--- src/rtl/sonic_address_converter_mc_if.sv ---
// Request, output, release and status bundle for sonic_address_converter_mc.
// The converter uses the slave modport; the driving DMA side uses the master modport.
interface sonic_address_converter_mc_if #(
  parameter int ADDR_W     = 13,
  parameter int NUM_CH     = 2,
  parameter int RING_WORDS = 3000,
  parameter int CH_W       = (NUM_CH > 1) ? $clog2(NUM_CH) : 1,
  parameter int PHYS_W     = $clog2(NUM_CH * RING_WORDS),
  parameter int LVL_W      = $clog2(RING_WORDS + 1)
) ();

  logic [NUM_CH-1:0]       cfg_mode_in;
  logic                    req_valid_in;
  logic                    req_ready_out;
  logic [CH_W-1:0]         req_ch_in;
  logic [ADDR_W-1:0]       req_addr_in;
  logic                    out_valid_out;
  logic                    out_ready_in;
  logic [CH_W-1:0]         out_ch_out;
  logic [PHYS_W-1:0]       out_addr_out;
  logic                    out_wrap_out;
  logic                    rel_valid_in;
  logic [CH_W-1:0]         rel_ch_in;
  logic [ADDR_W-1:0]       rel_count_in;
  logic [NUM_CH*LVL_W-1:0] level_out;
  logic [NUM_CH-1:0]       full_out;
  logic [NUM_CH-1:0]       empty_out;
  logic [NUM_CH-1:0]       err_out;

  modport slave (
    input  cfg_mode_in, req_valid_in, req_ch_in, req_addr_in,
    input  out_ready_in, rel_valid_in, rel_ch_in, rel_count_in,
    output req_ready_out, out_valid_out, out_ch_out, out_addr_out, out_wrap_out,
    output level_out, full_out, empty_out, err_out
  );

  modport master (
    output cfg_mode_in, req_valid_in, req_ch_in, req_addr_in,
    output out_ready_in, rel_valid_in, rel_ch_in, rel_count_in,
    input  req_ready_out, out_valid_out, out_ch_out, out_addr_out, out_wrap_out,
    input  level_out, full_out, empty_out, err_out
  );

endinterface

--- src/rtl/sonic_address_converter_mc.sv ---
// Multi-channel ring address converter: maps per-channel word requests (direct offset or
// auto-incrementing stream pointer) to physical buffer RAM addresses, with fill tracking.
module sonic_address_converter_mc #(
  parameter int ADDR_W     = 13,
  parameter int NUM_CH     = 2,
  parameter int RING_WORDS = 3000,
  parameter int CH_W       = (NUM_CH > 1) ? $clog2(NUM_CH) : 1,
  parameter int PHYS_W     = $clog2(NUM_CH * RING_WORDS),
  parameter int LVL_W      = $clog2(RING_WORDS + 1)
) (
  input logic                  clk_in,
  input logic                  rst_in,
  sonic_address_converter_mc_if.slave bus
);

  localparam int SUM_W = ((ADDR_W > LVL_W) ? ADDR_W : LVL_W) + 1;
  localparam logic [ADDR_W:0]    RING_A = (ADDR_W + 1)'(RING_WORDS);
  localparam logic [ADDR_W-1:0]  LAST_A = ADDR_W'(RING_WORDS - 1);
  localparam logic [LVL_W-1:0]   RING_L = LVL_W'(RING_WORDS);

  logic [ADDR_W-1:0] wptr_r      [NUM_CH];
  logic [LVL_W-1:0]  level_r     [NUM_CH];
  logic [NUM_CH-1:0] full_r;
  logic [NUM_CH-1:0] empty_r;
  logic [NUM_CH-1:0] err_r;
  logic              out_valid_r;
  logic [CH_W-1:0]   out_ch_r;
  logic [PHYS_W-1:0] out_addr_r;
  logic              out_wrap_r;

  logic [NUM_CH-1:0] req_hit_s;
  logic              ch_ok_s;
  logic              sel_mode_s;
  logic              sel_full_s;
  logic [ADDR_W-1:0] sel_wptr_s;
  logic [PHYS_W-1:0] sel_base_s;
  logic              ready_s;
  logic              accept_s;
  logic              addr_bad_s;
  logic              load_s;
  logic [ADDR_W-1:0] local_s;

  logic [NUM_CH-1:0] acc_st_s;
  logic [NUM_CH-1:0] rel_hit_s;
  logic [NUM_CH-1:0] err_nxt_s;
  logic [SUM_W-1:0]  sum_s       [NUM_CH];
  logic [LVL_W-1:0]  level_nxt_s [NUM_CH];
  logic [ADDR_W-1:0] wptr_nxt_s  [NUM_CH];
  logic [NUM_CH*LVL_W-1:0] level_flat_s;

  // Decode the request channel into the selected channel's mode, full flag, pointer and ring base.
  always_comb begin
    req_hit_s  = '0;
    ch_ok_s    = 1'b0;
    sel_mode_s = 1'b0;
    sel_full_s = 1'b0;
    sel_wptr_s = '0;
    sel_base_s = '0;
    for (int c = 0; c < NUM_CH; c++) begin
      req_hit_s[c] = (bus.req_ch_in == CH_W'(c));
      ch_ok_s      = ch_ok_s | req_hit_s[c];
      sel_mode_s   = sel_mode_s | (req_hit_s[c] & bus.cfg_mode_in[c]);
      sel_full_s   = sel_full_s | (req_hit_s[c] & full_r[c]);
      sel_wptr_s   = sel_wptr_s | ({ADDR_W{req_hit_s[c]}} & wptr_r[c]);
      sel_base_s   = sel_base_s | ({PHYS_W{req_hit_s[c]}} & PHYS_W'(c * RING_WORDS));
    end
  end

  // Accept decision; an unknown channel selects nothing so it is always accepted and dropped.
  always_comb begin
    ready_s    = !rst_in && (!out_valid_r || bus.out_ready_in) && !(sel_mode_s && sel_full_s);
    accept_s   = bus.req_valid_in && ready_s;
    local_s    = sel_mode_s ? sel_wptr_s : bus.req_addr_in;
    addr_bad_s = !sel_mode_s && ({1'b0, bus.req_addr_in} >= RING_A);
    load_s     = accept_s && ch_ok_s && !addr_bad_s;
  end

  // Per-channel pointer, level and error next state; accept and release combine in one step.
  always_comb begin
    acc_st_s  = '0;
    rel_hit_s = '0;
    err_nxt_s = err_r;
    for (int c = 0; c < NUM_CH; c++) begin
      sum_s[c]       = '0;
      level_nxt_s[c] = level_r[c];
      wptr_nxt_s[c]  = wptr_r[c];
    end
    for (int c = 0; c < NUM_CH; c++) begin
      acc_st_s[c]  = accept_s && req_hit_s[c] && bus.cfg_mode_in[c];
      rel_hit_s[c] = bus.rel_valid_in && (bus.rel_ch_in == CH_W'(c));
      err_nxt_s[c] = err_r[c] | (accept_s && req_hit_s[c] && addr_bad_s);
      sum_s[c]     = SUM_W'(level_r[c]) + SUM_W'(acc_st_s[c]);
      if (acc_st_s[c]) begin
        wptr_nxt_s[c] = (wptr_r[c] == LAST_A) ? '0 : wptr_r[c] + ADDR_W'(1);
      end else begin
        wptr_nxt_s[c] = wptr_r[c];
      end
      if (rel_hit_s[c]) begin
        if (SUM_W'(bus.rel_count_in) > sum_s[c]) begin
          // Underflow clamps rather than wrapping so the ring never looks spuriously full.
          level_nxt_s[c] = '0;
          err_nxt_s[c]   = 1'b1;
        end else begin
          level_nxt_s[c] = LVL_W'(sum_s[c] - SUM_W'(bus.rel_count_in));
        end
      end else begin
        level_nxt_s[c] = LVL_W'(sum_s[c]);
      end
    end
  end

  // Channel state and single-stage output register.
  always_ff @(posedge clk_in) begin
    if (rst_in) begin
      for (int c = 0; c < NUM_CH; c++) begin
        wptr_r[c]  <= '0;
        level_r[c] <= '0;
      end
      full_r      <= '0;
      empty_r     <= '1;
      err_r       <= '0;
      out_valid_r <= 1'b0;
      out_ch_r    <= '0;
      out_addr_r  <= '0;
      out_wrap_r  <= 1'b0;
    end else begin
      for (int c = 0; c < NUM_CH; c++) begin
        wptr_r[c]  <= wptr_nxt_s[c];
        level_r[c] <= level_nxt_s[c];
        full_r[c]  <= (level_nxt_s[c] == RING_L);
        empty_r[c] <= (level_nxt_s[c] == '0);
      end
      err_r <= err_nxt_s;
      if (load_s) begin
        out_valid_r <= 1'b1;
        out_ch_r    <= bus.req_ch_in;
        out_addr_r  <= sel_base_s + PHYS_W'(local_s);
        out_wrap_r  <= (local_s == LAST_A);
      end else if (bus.out_ready_in) begin
        out_valid_r <= 1'b0;
      end else begin
        out_valid_r <= out_valid_r;
      end
    end
  end

  // Flatten per-channel levels onto the status bus.
  always_comb begin
    level_flat_s = '0;
    for (int c = 0; c < NUM_CH; c++) begin
      level_flat_s[c*LVL_W +: LVL_W] = level_r[c];
    end
  end

  assign bus.req_ready_out = ready_s;
  assign bus.out_valid_out = out_valid_r;
  assign bus.out_ch_out    = out_ch_r;
  assign bus.out_addr_out  = out_addr_r;
  assign bus.out_wrap_out  = out_wrap_r;
  assign bus.level_out     = level_flat_s;
  assign bus.full_out      = full_r;
  assign bus.empty_out     = empty_r;
  assign bus.err_out       = err_r;

endmodule

--- src/flat_wrapper.sv ---
// flat-port wrapper written by rule: the top's interface ports become plain ports
module sonic_address_converter_mc_flat 
#(
  parameter int ADDR_W     = 13,
  parameter int NUM_CH     = 2,
  parameter int RING_WORDS = 3000,
  parameter int CH_W       = (NUM_CH > 1) ? $clog2(NUM_CH) : 1,
  parameter int PHYS_W     = $clog2(NUM_CH * RING_WORDS),
  parameter int LVL_W      = $clog2(RING_WORDS + 1)
)
  (clk_in, rst_in, bus_cfg_mode_in, bus_req_valid_in, bus_req_ch_in, bus_req_addr_in, bus_out_ready_in, bus_rel_valid_in, bus_rel_ch_in, bus_rel_count_in, bus_req_ready_out, bus_out_valid_out, bus_out_ch_out, bus_out_addr_out, bus_out_wrap_out, bus_level_out, bus_full_out, bus_empty_out, bus_err_out);
  sonic_address_converter_mc_if #(.ADDR_W(ADDR_W), .NUM_CH(NUM_CH), .RING_WORDS(RING_WORDS), .CH_W(CH_W), .PHYS_W(PHYS_W), .LVL_W(LVL_W)) bus_i ();
  input logic clk_in;
  input logic rst_in;
  input wire logic [$bits(bus_i.cfg_mode_in)-1:0] bus_cfg_mode_in;
  input wire logic [$bits(bus_i.req_valid_in)-1:0] bus_req_valid_in;
  input wire logic [$bits(bus_i.req_ch_in)-1:0] bus_req_ch_in;
  input wire logic [$bits(bus_i.req_addr_in)-1:0] bus_req_addr_in;
  input wire logic [$bits(bus_i.out_ready_in)-1:0] bus_out_ready_in;
  input wire logic [$bits(bus_i.rel_valid_in)-1:0] bus_rel_valid_in;
  input wire logic [$bits(bus_i.rel_ch_in)-1:0] bus_rel_ch_in;
  input wire logic [$bits(bus_i.rel_count_in)-1:0] bus_rel_count_in;
  output wire logic [$bits(bus_i.req_ready_out)-1:0] bus_req_ready_out;
  output wire logic [$bits(bus_i.out_valid_out)-1:0] bus_out_valid_out;
  output wire logic [$bits(bus_i.out_ch_out)-1:0] bus_out_ch_out;
  output wire logic [$bits(bus_i.out_addr_out)-1:0] bus_out_addr_out;
  output wire logic [$bits(bus_i.out_wrap_out)-1:0] bus_out_wrap_out;
  output wire logic [$bits(bus_i.level_out)-1:0] bus_level_out;
  output wire logic [$bits(bus_i.full_out)-1:0] bus_full_out;
  output wire logic [$bits(bus_i.empty_out)-1:0] bus_empty_out;
  output wire logic [$bits(bus_i.err_out)-1:0] bus_err_out;
  assign bus_i.cfg_mode_in = bus_cfg_mode_in;
  assign bus_i.req_valid_in = bus_req_valid_in;
  assign bus_i.req_ch_in = bus_req_ch_in;
  assign bus_i.req_addr_in = bus_req_addr_in;
  assign bus_i.out_ready_in = bus_out_ready_in;
  assign bus_i.rel_valid_in = bus_rel_valid_in;
  assign bus_i.rel_ch_in = bus_rel_ch_in;
  assign bus_i.rel_count_in = bus_rel_count_in;
  assign bus_req_ready_out = bus_i.req_ready_out;
  assign bus_out_valid_out = bus_i.out_valid_out;
  assign bus_out_ch_out = bus_i.out_ch_out;
  assign bus_out_addr_out = bus_i.out_addr_out;
  assign bus_out_wrap_out = bus_i.out_wrap_out;
  assign bus_level_out = bus_i.level_out;
  assign bus_full_out = bus_i.full_out;
  assign bus_empty_out = bus_i.empty_out;
  assign bus_err_out = bus_i.err_out;
  sonic_address_converter_mc #(.ADDR_W(ADDR_W), .NUM_CH(NUM_CH), .RING_WORDS(RING_WORDS), .CH_W(CH_W), .PHYS_W(PHYS_W), .LVL_W(LVL_W)) u_core (.clk_in(clk_in), .rst_in(rst_in), .bus(bus_i));
endmodule
--- config.mk ---
export PLATFORM = asap7
export DESIGN_NAME = sonic_address_converter_mc_flat
export DESIGN_NICKNAME = d
export VERILOG_FILES = /design/src/rtl/sonic_address_converter_mc_if.sv /design/src/rtl/sonic_address_converter_mc.sv /design/src/flat_wrapper.sv
export SDC_FILE = /design/constraint.sdc
export NUM_CORES = 1
export LEC_CHECK = 0
export BUFFER_PORTS_ARGS = -buffer_cell BUFx2_ASAP7_75t_R
export CORE_MARGIN = 3
export CORE_UTILIZATION = 50
export CORNER = WC
export DETAILED_ROUTE_END_ITERATION = 12
export PLACE_DENSITY = 0.67
export SYNTH_ARGS = -nofsm -noshare
export SYNTH_HDL_FRONTEND = slang
export SYNTH_SLANG_ARGS = --single-unit
--- constraint.sdc ---
# times in ps, capacitances in fF
create_clock -name clk_in -period 2490 [get_ports clk_in]
set_clock_uncertainty 10 [all_clocks]
set_input_delay 498 -clock clk_in [delete_from_list [all_inputs] [get_ports clk_in]]
set_output_delay 498 -clock clk_in [all_outputs]
set_load 1 [all_outputs]
# Yosys cells after proc, flatten, opt, wreduce, memory -nomap -nowiden

Memories as Yosys holds them, arrays and structs flattened.
Cells that the tools add are included.
Widths: inputs -> output; s select.

Flip-flop bits (word level): 22
RAM bits: 50
Bits of input ports: 35
Memories: 2

$add $sub $neg: 7
$lt $le $gt $ge: 3
Eq/ne operators: 5
Mux-type cells: 22
Bitwise gates (word level): 17
Reductions and logical operators: 23

Memories:

| name           | words | width | rd ports | clocked after memory_dff | wr ports | RTL line                         | source |
|---|---|---|---|---|---|---|---|
| u_core.wptr_r  | 2     | 13    | 2        | 0                        | 2        | sonic_address_converter_mc.sv:21 | `logic [ADDR_W-1:0] wptr_r [NUM_CH];` |
| u_core.level_r | 2     | 12    | 2        | 0                        | 2        | sonic_address_converter_mc.sv:22 | `logic [LVL_W-1:0] level_r [NUM_CH];` |

Operator list:

| operator              | count |
|---|---|
| $mux 13               | 7 |
| $mux 12               | 6 |
| $eq 13x12->1 const B  | 3 |
| $add 12x1->13         | 2 |
| $add 13x1->13 const B | 2 |
| $and 13x13->13        | 2 |
| $gt 13x13->1          | 2 |
| $eq 12x12->1 const B  | 2 |
| $logic_not 12->1      | 2 |
| $sub 12x12->12        | 2 |
| $logic_and 1x1->1     | 14 |
| $add 12x13->13        | 1 |
| $ge 13x12->1 const B  | 1 |
| $or 13x13->13         | 1 |
| $mux 1                | 9 |
| $or 1x1->1            | 8 |
| $logic_not 1->1       | 5 |
| $and 1x1->1           | 4 |
| $not 1->1             | 2 |
| $reduce_bool 2->1     | 1 |
| $logic_or 1x1->1      | 1 |

# Logic depth before layout (Yosys ltp)

Gate-level depths: netlist of run 1.

Word-level depth: 14
Gate-level depth with buffers: 19
Depth with buffers taken out: 18

# Worst setup path before layout of run 1

Ideal clock, no wire load.

Path type: input -> register
Start: in bus_cfg_mode_in[0]
End: reg u_core.empty_r[0], in the netlist u_core.bus.empty_out[0]
Setup time: 29.2 ps
Data arrival time: 1,333.5 ps
Required time: 2,450.8 ps
Path slack: 1,117.3 ps
Cell stages on the path: 19
Buffers on the path: 1
Path through: INVx1 -> OR4x1 -> BUFx2 -> OR3x1 -> XNOR2x2 -> INVx1 -> FAx1 -> INVx1 -> FAx1 -> OR2x2 -> OA31x2 -> MAJx2 -> MAJx2 -> MAJx2 -> XNOR2x2 -> AO21x1 -> AOI22x1 -> AND5x2 -> AO31x2

Cells in the longest elaborated chain, start to end: 13
Elaborated cells on any way between the ends: 14
Those cells by class: add/sub: 2; order compare: 1; mux: 2; bitwise: 2; reduce/logical: 7

Ends and longest elaborated chain:

| item                                           | RTL line                                                            | source |
|---|---|---|
| from (decl)                                    | flat_wrapper.sv:15                                                  | `input wire logic [$bits(bus_i.cfg_mode_in)-1:0] bus_cfg_mode_in;` |
| $and 1x1->1                                    | sonic_address_converter_mc.sv:62                                    | `sel_mode_s = sel_mode_s \| (req_hit_s[c] & bus.cfg_mode_in[c]);` |
| $or 1x1->1                                     | sonic_address_converter_mc.sv:62                                    |  |
| $logic_and 1x1->1                              | sonic_address_converter_mc.sv:71                                    | `ready_s = !rst_in && (!out_valid_r \|\| bus.out_ready_in) && !(sel_mode_s && sel_full_s);` |
| $logic_not 1->1                                | sonic_address_converter_mc.sv:71                                    |  |
| $logic_and 1x1->1                              | sonic_address_converter_mc.sv:71                                    |  |
| $logic_and 1x1->1                              | sonic_address_converter_mc.sv:72                                    | `accept_s = bus.req_valid_in && ready_s;` |
| $logic_and 1x1->1                              | sonic_address_converter_mc.sv:89                                    | `acc_st_s[c] = accept_s && req_hit_s[c] && bus.cfg_mode_in[c];` |
| $logic_and 1x1->1 *                            | sonic_address_converter_mc.sv:89                                    |  |
| $add 12x1->13 *                                | sonic_address_converter_mc.sv:92                                    | `sum_s[c] = SUM_W'(level_r[c]) + SUM_W'(acc_st_s[c]);` |
| $sub 12x12->12 or $gt 13x13->1 (tied branches) | sonic_address_converter_mc.sv:104, sonic_address_converter_mc.sv:99 |  |
| $mux 12                                        | sonic_address_converter_mc.sv:99                                    | `if (SUM_W'(bus.rel_count_in) > sum_s[c]) begin` |
| $mux 12 *                                      | sonic_address_converter_mc.sv:98                                    | `if (rel_hit_s[c]) begin` |
| $logic_not 12->1 *                             | sonic_address_converter_mc.sv:131                                   | `empty_r[c] <= (level_nxt_s[c] == '0);` |
| to (signal, indexed assignment)                | sonic_address_converter_mc.sv:131                                   |  |
| to (decl)                                      | sonic_address_converter_mc.sv:24                                    | `logic [NUM_CH-1:0] empty_r;` |

Mark *: on every way between the ends. The rest lies on a longest branch, timed or not.
A chain may end at the register's enable or synchronous reset.

# Worst setup path in the final report of run 1

Start: in rst_in
End: reg u_core.empty_r[0], in the netlist u_core.bus.empty_out[0]

Cells in the longest elaborated chain, start to end: 11
Elaborated cells on any way between the ends: 12
Those cells by class: add/sub: 2; order compare: 1; mux: 2; reduce/logical: 7

Ends and longest elaborated chain:

| item                                           | RTL line                                                            | source |
|---|---|---|
| from (decl)                                    | flat_wrapper.sv:14                                                  | `input logic rst_in;` |
| $logic_not 1->1                                | sonic_address_converter_mc.sv:71                                    |  |
| $logic_and 1x1->1 (2 in series)                | sonic_address_converter_mc.sv:71                                    |  |
| $logic_and 1x1->1                              | sonic_address_converter_mc.sv:72                                    |  |
| $logic_and 1x1->1 (2 in series)                | sonic_address_converter_mc.sv:89                                    |  |
| $add 12x1->13                                  | sonic_address_converter_mc.sv:92                                    |  |
| $sub 12x12->12 or $gt 13x13->1 (tied branches) | sonic_address_converter_mc.sv:104, sonic_address_converter_mc.sv:99 |  |
| $mux 12                                        | sonic_address_converter_mc.sv:99                                    |  |
| $mux 12                                        | sonic_address_converter_mc.sv:98                                    |  |
| $logic_not 12->1                               | sonic_address_converter_mc.sv:131                                   |  |

Parallel ways exist; a longest one is shown, timed or not.

==> metrics.md, run 1 <==
| Metric | Value |
|---|---|
| Wire per inst | 2.47 µm |
| Number of library cell types mapped by synthesis | 47 |
| Commonest cells in the netlist | INVx1, NAND2x1, DFFHQNx1 |
| Gpl congestion | 0.603 |
| CTS tree | done |
| Share of the clock period used by the worst path after layout | approximately 63% |
| Leading cell types by total area after synthesis | DFFHQNx1, XNOR2x2, NAND2x1 |
| Post-synthesis share of cell area spent on and, or, nand and nor gates | 33.2% |
| Post-synthesis compound-gate area fraction | a little over a quarter |
| Result of the run | finished, final reports clean |
| Hold/Removal Path Class | register to register |
| Post-CTS Hold Fix Bufs | 0 |
| Chip Height | 20.9 µm |
| Endpoint of the worst hold path | u_core.bus.out_wrap_out |
| Clk Latency, worst-skew pair | 95 ps |
| Final-layout setup total negative slack | 0 ps |
| Number of nets with antenna violations after detailed routing | 0 |
| Number of cell instances on the worst register-to-register path | 15 |
| Highest Clock Rate | 0.637 GHz |
| Pre-Repair DR Iteration Count | 4 |
| Adder-cell area share of the yosys netlist | under 10% |
| Clock Root Buffer | BUFx4 |
| Biggest area consumer among synthesized cells | DFFHQNx1 |
| Share of layout cells above drive strength 1 | 37.5% |
| Ports | 82 |
| Starting Density | 51.3% |
| Synthesized-area fraction occupied by xor and xnor cells | 9.79% |
| Clock tree sinks | 72 |
| Worst EP arrival | 1633 ps |
| Htree depth | 3 |
| Maximum fanout along the worst path | 31 |
| Syn. warnings | 1 |
| Ys async rst share | 0% |
| Chip Width | 20.9 µm |
| Transition time at the pin with the least slew margin | 226 ps |
| Cell with the most instances after synthesis | INVx1 |
| DRC violation count after routing | 0 |
| Setup violation total in the final timing report | 0 |
| Final hold viol count | 0 |
| Number of max-cap violations | 0 |
| Unrepaired setup endpoints after global routing | false |
| Kind of capture point of the worst setup path | register |
| Fin crit period | 1571 ps |
| Wire length reported by the detailed router | 2740 µm |
| Final HPWL DP | 2220 µm |
| Clock-pin slew on the worst setup and hold paths | 43 ps |
| Global-route wire length before repair | 4150 µm |
| Crit path required time | ~2600 ps |
| Nets in the synthesized netlist | 1012 |
| Remaining global-route overflow | 0 |
| Hold Startpoint | u_core.bus.out_wrap_out |
| Number of instances in the synthesized netlist | 973 |
| Area Growth Syn to Fin | 4.91% |
| Antenna diode instance count | 0 |
| Worst hold path cell count | 1 |
| Worst IR drop on VDD | 0.000312 V |
| Leading register cell type out of synthesis | DFFHQNx1 |
| Maximum number of pins on one net before global-route repair | 34 |
| Worst-case register-to-register setup slack | roughly 1400 ps |
| Via count of the first global-routing pass | 7741 |
| Average cell area after synthesis | approximately 0.11 µm² |
| Rel. slew slack | a little under 30% |
| DR vias/cell | 7.83 |
| Critical Path Start Type | input pin |
| Std-Cell Rows | 54 |
| Main combinational cell family by area after synthesis | simple AND/OR/NAND/NOR gates |
| Nets | 1037 |
| Via count | a little under 9000 |
| Reported leakage power | 1430 nW |
| Number of slew-limit violations in the final report | 0 |
| Port-buffer cells | 81 |
| Iteration-0 DRC count of the detailed router | 240 |
| Number of gates resized after cts | 0 |
| Hold slack | 80.3 ps |
| Post-synthesis instance area | 112 µm² |
| Flip-flop and latch count after synthesis | 72 |
| Total Power Consumption | ~0.000071 W |
| Area enclosed by the die boundary | 438 µm² |
| Terminus of the critical flop-to-flop path | u_core.bus.empty_out[1] |
| Areal power density over the cells | roughly 610 nW/µm² |
| Portion of the post-synthesis area used by sequential elements | 18.8% |
| Core region area | 217 µm² |
| Crit Path Class | input pin to register |
| Clk buf depth | 2 |
| Startpoint of the lowest-slack register-to-register path | u_core.level_r[0][13] |
| Total CTS buffers | 9 |
| Global routing usage summed across all routing layers | 7.33% |
| Post CTS Setup Buffer Count | 0 |
| Share of the synthesized area in the top cell type | 18.8% |
==> metal layers <==
metal  wire, µm  up-vias  global-route usage (%)
M4          235       83                    1.93
M1            -     3446                       -
M6            0        0                       0
M7            0        -                       0
M2         1100     4727                    17.3
M3         1270      445                    14.0
M5          135        2                    2.36
==> cell families (layout without fill, tap and decap cells) <==
logic type,Yosys count,count (layout)
compound gates,246,246
buf+inv,179,209
flops,72,72
simple gates,389,389
xor+xnor,68,68
fa+ha+maj,19,19
==> placed cells by master, fill, tap and decap left out, types with 9 or more instances in the layout <==
master      n
AND2x2     53
AND3x1     56
AND4x1     25
AND5x1     11
AO21x1     61
AO221x1    13
AOI21x1    24
BUFx2      84
BUFx4       9
DFFHQNx1   72
INVx1     108
MAJx2      15
NAND2x1    74
NOR2x1     49
OA211x2    42
OA21x2     40
OAI21x1    16
OR2x2      30
OR3x1      39
OR4x1      19
OR5x1      10
XNOR2x2    50
XOR2x2     17
==> power by group <==
part | leakage (nW) | switching, W | internal [W] | total [W]
registers | 186 | 0.000000688 | 0.0000280 | 0.0000289
clock network | 29.5 | 0.0000113 | 0.00000766 | 0.0000190
logic | 1210 | 0.0000111 | 0.0000107 | 0.0000230
total | 1430 | 0.0000231 | 0.0000463 | 0.0000709
==> area by class of cell <==
class / instances / area, µm²
Timing Repair Buffer: 84 / 6.12
Tap cell: 108 / 3.15
Sequential cell: 72 / 21.0
Clock inverter: 6 / 0.816
Fill cell: 1225 / 100
Clock buffer: 10 / 1.12
Multi-Input combinational cell: 722 / 80.1
Inverter: 109 / 4.78
==> worst max-delay path by stage <==
stage                       startpoint                 endpoint  slack [ps]  depth (start not counted)
detailed placement              rst_in  u_core.bus.empty_out[1]         818                         17
floorplan           bus_cfg_mode_in[0]  u_core.bus.empty_out[0]        1117                         19
finish                          rst_in  u_core.bus.empty_out[0]         919                         20
global placement                rst_in  u_core.bus.empty_out[1]         823                         17
global route                    rst_in  u_core.bus.empty_out[1]         888                         17
CTS                             rst_in  u_core.bus.empty_out[0]         922                         20
==> sequential cells by signal (all words and copies together), names as in the netlist <==
register,flops
u_core.bus.empty_out,2
u_core.bus.full_out,2
u_core.bus.err_out,2
u_core.level_r,24
u_core.bus.out_ch_out,1
u_core.bus.out_wrap_out,1
u_core.wptr_r,26
u_core.bus.out_addr_out,13
u_core.bus.out_valid_out,1
==> worst max-delay path, cell delays in order <==
cell     delay (ps)
BUFx2            99
INVx2            86
BUFx2           100
NAND2x1         120
OR3x1            61
XNOR2x2          60
INVx1            26
FAx1             46
INVx1            33
FAx1             43
OR2x2            49
OA31x2           43
MAJx2            52
MAJx2            46
MAJx2            45
XNOR2x2          45
AO21x1           35
AOI22x1          39
AND5x2           64
AO31x2           31
==> per-stage QoR <==
step,util [%],instances,area (µm²),setup slack [ps]
after detailed placement,53.0,1095,115,818
after floorplan,-,973,112,1117
final,53.9,1111,117,919
after global placement,53.0,1095,115,823
after global routing,53.9,1111,117,888
after CTS,53.9,1111,117,922
Power figures use the tool's default switching activity.
==> run 2, diff against run 1 <==
--- a/config.mk
+++ b/config.mk
@@ -5,6 +5,7 @@
 export SDC_FILE = /design/constraint.sdc
 export NUM_CORES = 1
 export LEC_CHECK = 0
+export ABC_AREA = 1
 export BUFFER_PORTS_ARGS = -buffer_cell BUFx2_ASAP7_75t_R
 export CORE_MARGIN = 3
 export CORE_UTILIZATION = 50
==> constraint.sdc (replaced) <==
# times in ps, capacitances in fF
create_clock -name clk_in -period 1560 [get_ports clk_in]
set_clock_uncertainty 10 [all_clocks]
set_input_delay 312 -clock clk_in [delete_from_list [all_inputs] [get_ports clk_in]]
set_output_delay 312 -clock clk_in [all_outputs]
set_load 1 [all_outputs]
==> run 2 against run 1 <==
  * Setup slack got worse by 590 ps
  * Die area fell by 2.2%
  * Non-clock buffer count fell by 1
  * Synthesized area fell by 3.1%
  * Sequential power rose by 60%
  * Cell area rose by 0.41%
  * Critical path type unchanged
  * Critical endpoint is now u_core.bus.empty_out[1]
  * Largest cell class unchanged
  * Largest power group unchanged
==> metrics.md, run 2 <==
| Metric | Value |
|---|---|
| Transition time at the pin with the least slew margin | 235 ps (was 226 ps) |
| Final hold viol count | 0 (unchanged) |
| Final-layout setup total negative slack | 0 ps (unchanged) |
| Ys async rst share | 0% (unchanged) |
| Number of cell instances on the worst register-to-register path | 23 (was 15) |
| Commonest cells in the netlist | INVx1, NOR2x1, NAND2x1 (was INVx1, NAND2x1, DFFHQNx1) |
| Cell with the most instances after synthesis | INVx1 (unchanged) |
| Number of max-cap violations | 0 (unchanged) |
| Worst EP arrival | 1289 ps (was 1633 ps) |
| DR vias/cell | 6.85 (was 7.83) |
| Areal power density over the cells | 1030 nW/µm² (was 605 nW/µm²) |
| M4 usage in global routing | 2.29% (was 1.93%) |
| Iteration-0 DRC count of the detailed router | 90 (was 240) |
| Number of instances in the synthesized netlist | 979 (was 973) |
| GR Util M2 | 16.9% (was 17.3%) |
| Crit Path Class | input pin to register (unchanged) |
| Global routing usage on M3 | 11.5% (was 14.0%) |
| Clk Latency, worst-skew pair | 95 ps (about the same) |
| Area enclosed by the die boundary | 429 µm² (was 438 µm²) |
| Fillers | 1227 (was 1225) |
| Chip Height | 20.7 µm (was 20.9 µm) |
| Kind of capture point of the worst setup path | register (unchanged) |
| Starting Density | 51.6% (was 51.3%) |
| Nets in the synthesized netlist | 1018 (was 1012) |
| Htree depth | 3 (unchanged) |
| Clock-pin slew on the worst setup and hold paths | 41 ps (was 43 ps) |
| Result of the run | finished, final reports clean (unchanged) |
| Average cell area after synthesis | 0.110 µm² (was 0.115 µm²) |
| Leading register cell type out of synthesis | DFFHQNx1 (unchanged) |
| Highest Clock Rate | a little over 0.8 GHz |
| Layer with the highest usage | M2 (unchanged) |
| Ports | 82 (unchanged) |
| Number of slew-limit violations in the final report | 0 (unchanged) |
| Share of the clock period used by the worst path after layout | between 70 and 80% |
| Leading cell types by total area after synthesis | DFFHQNx1, NOR2x1, NAND2x1 (was DFFHQNx1, XNOR2x2, NAND2x1) |
| Wire per inst | 2.07 µm (was 2.47 µm) |
| Rel. slew slack | 26.6% (was 29.4%) |
| Std-Cell Rows | 53 (was 54) |
| Area Growth Syn to Fin | 8.71% (was 4.91%) |
| Chip Width | 20.7 µm (was 20.9 µm) |
| Crit path required time | 1617 ps (was 2552 ps) |
| Nets | 1088 (was 1037) |
| Wire length reported by the detailed router | 2410 µm (was 2740 µm) |
| Flip-flop and latch count after synthesis | 72 (unchanged) |
| Clock Root Buffer | BUFx4 (unchanged) |
| Final Util | 56.1% (was 53.9%) |
| Port-buffer cells | 81 (unchanged) |
| Most flop-heavy register | u_core.wptr_r (unchanged) |
| Unrepaired setup endpoints after global routing | false (unchanged) |
| Post-CTS Hold Fix Bufs | 0 (unchanged) |
| Maximum number of pins on one net before global-route repair | 36 (was 34) |
| Hold/Removal Path Class | register to register (unchanged) |
| Hold slack | 90.0 ps (was 80.3 ps) |
| Post CTS Setup Buffer Count | 0 (unchanged) |
| Total CTS buffers | 9 (unchanged) |
| DRC violation count after routing | 0 (unchanged) |
| Worst IR drop on VDD | 0.000539 V (was 0.000312 V) |
| Via count | 7947 (was 8703) |
| Biggest area consumer among synthesized cells | DFFHQNx1 (unchanged) |
| Antenna diode instance count | 0 (unchanged) |
| Maximum fanout along the worst path | 29 (was 31) |
| Fin crit period | ~1200 ps |
| Reported leakage power | 1380 nW (was 1430 nW) |
| Commonest cells after routing, fill and taps aside | INVx1, NOR2x1, NAND2x1, BUFx2, DFFHQNx1 (was INVx1, BUFx2, NAND2x1, DFFHQNx1, AO21x1) |
| Via count of the first global-routing pass | 7178 (was 7741) |
| Share of layout cells above drive strength 1 | 27.8% (was 37.5%) |
| Number of gates resized after cts | 0 (unchanged) |
| Number of flip-flops under the largest register name | 26 (unchanged) |
| Gpl congestion | 0.579 (was 0.603) |
| Clk buf depth | 2 (unchanged) |
| Pre-Repair DR Iteration Count | 4 (unchanged) |
| Core region area | 209 µm² (was 217 µm²) |
| Syn. warnings | 1 (unchanged) |
| Global routing usage summed across all routing layers | 6.69% (was 7.33%) |
| Global-route wire length before repair | 3730 µm (was 4150 µm) |
| Critical Path Start Type | input pin (unchanged) |
| Clock tree sinks | 72 (unchanged) |
| Final HPWL DP | 2080 µm (was 2220 µm) |
| Portion of the post-synthesis area used by sequential elements | 19.4% (was 18.8%) |
| Setup violation total in the final timing report | 0 (unchanged) |
| Number of library cell types mapped by synthesis | 34 (was 47) |
| Share of the synthesized area in the top cell type | 19.4% (was 18.8%) |
| Remaining global-route overflow | 0 (unchanged) |
| CTS tree | done (unchanged) |
| Post-synthesis instance area | 108 µm² (was 112 µm²) |
| Number of nets with antenna violations after detailed routing | 0 (unchanged) |
| Worst hold path cell count | 2 (was 1) |
| Commonest non-fill, non-tap cell in the layout | INVx1 (unchanged) |
[run 2: changes by cell type in the layout (fill, tap and decap cells not counted), moves of 28 or more]
| cell | previous run | this run |
|---|---|---|
| AOI21x1 | 24 | 63 |
| NAND2x2 | 0 | 28 |
| OR3x1 | 39 | 4 |
| NOR2x1 | 49 | 116 |
| INVx1 | 108 | 182 |
| OAI21x1 | 16 | 66 |
| OA211x2 | 42 | 7 |
| XNOR2x2 | 50 | 5 |
[run 2: per-layer routing]
layer | vias to the layer above | wire [µm] | share of wire, %
M1 | 3248 | - | -
M2 | 4267 | 1060 | 44
M3 | 378 | 1010 | 42
M4 | 54 | 229 | 9.5
M5 | 0 | 109 | 4.5
M6 | 0 | 0 | 0
M7 | - | 0 | 0
[run 2: area by class of cell]
| type | count | area (µm²) | area share [%] |
|---|---|---|---|
| Multi-Input combinational cell | 694 | 76.8 | 65.3 |
| Sequential cell | 72 | 21.0 | 17.9 |
| Inverter | 189 | 8.37 | 7.12 |
| Timing Repair Buffer | 83 | 6.05 | 5.15 |
| Tap cell | 106 | 3.09 | 2.63 |
| Clock buffer | 12 | 1.87 | 1.59 |
| Clock inverter | 4 | 0.365 | 0.310 |
[run 2: path summary, 6_finish.rpt]
check	start	to	slack [ps]
setup / recovery	bus_req_ch_in	u_core.bus.empty_out[1]	328
hold / removal	u_core.bus.out_addr_out[5]	u_core.bus.out_addr_out[5]	90
setup reg to reg	u_core.bus.full_out[1]	u_core.bus.empty_out[1]	633
hold reg to reg	u_core.bus.out_addr_out[5]	u_core.bus.out_addr_out[5]	90
[run 2: kinds of logic after synthesis]
family,synth area share [%]
xor+xnor,4.75
flops,19.4
fa+ha+maj,1.36
buf+inv,9.55
compound gates,24.1
simple gates,40.9
[run 2: stage by stage]
step | cells | cell area, µm² | power, W | setup slack [ps]
floorplan | 979 | 108 | 0.0000800 | 444
global placement | 1144 | 115 | 0.0000862 | 242
detailed placement | 1144 | 115 | 0.0000863 | 234
CTS | 1160 | 118 | 0.000121 | 331
global route | 1160 | 118 | 0.000125 | 288
finish | 1160 | 118 | 0.000121 | 328
[run 2: worst max-delay path, stage by stage]
cell	delay, ps
BUFx2	95
NAND2x2	60
NAND2x2	74
AOI21x1	74
NAND2x2	53
NOR2x2	37
NAND2x1	40
AND2x2	41
NOR2x1	35
FAx1	46
INVx1	36
FAx1	58
INVx1	24
AND2x2	36
OAI21x1	27
AOI21x1	32
XOR2x2	56
NOR2x1	17
AOI21x1	42
NAND2x1	26
NOR2x1	20
NAND2x1	17
OAI21x1	18
[run 2: report_power, final]
part,leakage (nW),internal (W),total [W],switching [W]
clock,41.6,0.0000198,0.0000365,0.0000167
combinational,1150,0.0000153,0.0000381,0.0000216
sequential,187,0.0000450,0.0000462,0.00000103
total,1380,0.0000801,0.000121,0.0000393
==> run 3, diff against run 2 <==
--- a/config.mk
+++ b/config.mk
@@ -5,7 +5,7 @@
 export SDC_FILE = /design/constraint.sdc
 export NUM_CORES = 1
 export LEC_CHECK = 0
-export ABC_AREA = 1
+export ABC_AREA = 0
 export BUFFER_PORTS_ARGS = -buffer_cell BUFx2_ASAP7_75t_R
 export CORE_MARGIN = 3
 export CORE_UTILIZATION = 50
==> constraint.sdc (replaced) <==
# times in ps, capacitances in fF
create_clock -name clk_in -period 1210 [get_ports clk_in]
set_clock_uncertainty 10 [all_clocks]
set_input_delay 242 -clock clk_in [delete_from_list [all_inputs] [get_ports clk_in]]
set_output_delay 242 -clock clk_in [all_outputs]
set_load 1 [all_outputs]
==> run 3 against run 2 <==
  * Routed wire length grew 15%
  * Critical path type unchanged
  * Die area grew 2.3%
  * Sequential power grew 28%
  * Global-route usage grew 0.60 points
  * Via count grew 12%
  * Largest cell class unchanged
==> metrics.md, run 3 (synthesis gave the netlist of run 1 again) <==
| Metric | Value |
|---|---|
| Critical Path Start Type | input pin (unchanged) |
| Chip Height | 20.9 µm (was 20.7 µm) |
| Hold/Removal Path Class | register to register (unchanged) |
| Final-layout setup total negative slack | 0 ps (unchanged) |
| Highest Clock Rate | ~0.94 GHz |
| Internal power of the cells | 0.000100 W (was 0.0000801 W) |
| Post CTS Setup Buffer Count | 0 (unchanged) |
| Amount of wire on M3 after detailed routing | 1260 µm (was 1010 µm) |
| Antenna diode instance count | 0 (unchanged) |
| Multi-input gate area in the final layout | 80.1 µm² (was 76.8 µm²) |
| Final HPWL DP | 2220 µm (was 2080 µm) |
| Area enclosed by the die boundary | 438 µm² (was 429 µm²) |
| Commonest cells after routing, fill and taps aside | INVx1, BUFx2, NAND2x1, DFFHQNx1, AO21x1 (was INVx1, NOR2x1, NAND2x1, BUFx2, DFFHQNx1) |
| Hold slack | 75.7 ps (was 90.0 ps) |
| Final hold viol count | 0 (unchanged) |
| Hold Startpoint | u_core.bus.out_wrap_out (was u_core.bus.out_addr_out[5]) |
| Most flop-heavy register | u_core.wptr_r (unchanged) |
| Areal power density over the cells | 1260 nW/µm² (was 1030 nW/µm²) |
| Chip Width | 20.9 µm (was 20.7 µm) |
| Via count of the first global-routing pass | 7638 (was 7178) |
| Startpoint of the lowest-slack register-to-register path | u_core.level_r[0][13] (was u_core.bus.full_out[1]) |
| Reg power frac | 39.8% (was 38.3%) |
| Ports | 82 (unchanged) |
| Starting Density | 51.3% (was 51.6%) |
| Clk Latency, worst-skew pair | 97 ps (was 95 ps) |
| Total CTS buffers | 9 (unchanged) |
| Global-route wire length before repair | 4120 µm (was 3730 µm) |
| Clock Root Buffer | BUFx4 (unchanged) |
| Share of layout cells above drive strength 1 | 38.1% (was 27.8%) |
| Number of nets with antenna violations after detailed routing | 0 (unchanged) |
| Total Power Consumption | 0.000149 W (was 0.000121 W) |
| Post-CTS Hold Fix Bufs | 0 (unchanged) |
| Clock-pin slew on the worst setup and hold paths | 38 ps (was 41 ps) |
| Std-Cell Rows | 54 (was 53) |
| Transition time at the pin with the least slew margin | 228 ps (was 235 ps) |
| Rel. slew slack | 28.8% (was 26.6%) |
| Combinational share of power | 31.1% (was 31.5%) |
| Number of max-cap violations | 0 (unchanged) |
| Crit path required time | 1273 ps (was 1617 ps) |
| Part of the total power dissipated in the clock network | 29.1% (was 30.2%) |
| Worst EP arrival | 1127 ps (was 1289 ps) |
| Clk buf depth | 2 (unchanged) |
| Length of routed M4 wiring | 251 µm (was 229 µm) |
| DRC violation count after routing | 0 (unchanged) |
| Startpoint of the most critical setup path | bus_req_ch_in (unchanged) |
| Clock tree sinks | 72 (unchanged) |
| DR vias/cell | 7.95 (was 6.85) |
| Global routing usage summed across all routing layers | 7.28% (was 6.69%) |
| Kind of capture point of the worst setup path | register (unchanged) |
| Area Growth Syn to Fin | 5.99% (was 8.71%) |
| Number of gates resized after cts | 0 (unchanged) |
| Commonest non-fill, non-tap cell in the layout | INVx1 (unchanged) |
| Fin crit period | 1065 ps |
| Share of the clock period used by the worst path after layout | 88.0% |
| Htree depth | 3 (unchanged) |
| Nets | 1047 (was 1088) |
| Unrepaired setup endpoints after global routing | false (unchanged) |
| Maximum number of pins on one net before global-route repair | 24 (was 36) |
| Detailed-routing wirelength on M2 | 1080 µm (was 1060 µm) |
| Crit Path Class | input pin to register (unchanged) |
| Maximum fanout along the worst path | 15 (was 29) |
| Port-buffer cells | 81 (unchanged) |
| Area of all sequential standard cells | 21.0 µm² (unchanged) |
| Number of flip-flops under the largest register name | 26 (unchanged) |
| Number of slew-limit violations in the final report | 0 (unchanged) |
| Core region area | 217 µm² (was 209 µm²) |
| Setup violation total in the final timing report | 0 (unchanged) |
| Fillers | 1290 (was 1227) |
| Iteration-0 DRC count of the detailed router | 247 (was 90) |
| Gpl congestion | 0.599 (was 0.579) |
| CTS tree | done (unchanged) |
| Wire length reported by the detailed router | 2750 µm (was 2410 µm) |
| Highest routed metal layer | M5 (unchanged) |
| Worst IR drop on VDD | 0.000605 V (was 0.000539 V) |
| Result of the run | finished, final reports clean (unchanged) |
| Remaining global-route overflow | 0 (unchanged) |
| Power spent charging and discharging nets | 0.0000473 W (was 0.0000393 W) |
| Wire per inst | 2.46 µm (was 2.07 µm) |
| Reported leakage power | 1450 nW (was 1380 nW) |
| Net Sw Frac | 31.8% (was 32.5%) |
| Via count | 8912 (was 7947) |
| Pre-Repair DR Iteration Count | 4 (unchanged) |
run 3: changes by cell type in the layout (fill, tap and decap cells not counted), sizes merged, moves of 17 or more:
cell,before,now
OAI21,66,16
NAND2,129,74
AND4,6,26
AO21,45,62
XNOR2,5,51
OR4,1,20
NAND3,41,8
NOR2,122,49
OA211,7,42
INV,193,112
OR3,4,39
OR2,4,31
AOI21,63,24
run 3: metal layers:
metal  vias to the layer above  track usage, %
M1                        3466               -
M2                        4825            17.0
M3                         528            13.5
M4                          93            2.00
M5                           0            2.95
M6                           0               0
M7                           -               0
run 3: area by class of cell:
class	count	area share, %
Multi-Input combinational cell	722	67.7
Sequential cell	72	17.8
Clock buffer	11	1.25
Clock inverter	5	0.789
Tap cell	108	2.66
Inverter	109	4.04
Timing Repair Buffer	94	5.80
run 3: worst max-delay path, stage by stage:
cell and delay (ps):
BUFx2 52, AND4x1 73, AND4x2 102, NOR2x1 51, FAx1 58, INVx1 42, AO32x1 54, OR5x1 78
OA211x2 66, OAI21x1 22, AO221x1 45, AO221x1 69, AO31x2 38, AND5x1 66, AND2x2 34, AO21x2 28
run 3: power groups by stage:
| stage | Combinational [W] | Sequential, W | Clock (W) |
|---|---|---|---|
| after floorplan | 0.0000407 | 0.0000609 | 0 |
| after global placement | 0.0000462 | 0.0000616 | 0 |
| after detailed placement | 0.0000463 | 0.0000615 | 0 |
| after CTS | 0.0000464 | 0.0000592 | 0.0000441 |
| after global routing | 0.0000485 | 0.0000593 | 0.0000458 |
| final | 0.0000463 | 0.0000592 | 0.0000433 |
run 3: path summary, 6_finish.rpt:
check / end / slack (ps) / depth (start not counted)
worst max-delay path: u_core.bus.empty_out[1] / 145 / 16
worst min-delay path: u_core.bus.out_wrap_out / 76 / 1
worst max register to register: u_core.bus.empty_out[1] / 233 / 15
worst min register to register: u_core.bus.out_wrap_out / 76 / 1
run 3: stage by stage:
step	setup WS, ps	instances	util (%)	area [µm²]
after global placement	67.7	1105	53.3	116
after CTS	162	1121	54.4	118
final	145	1121	54.4	118
after floorplan	93.3	973	-	112
after global routing	134	1121	54.4	118
after detailed placement	55.3	1105	53.3	116
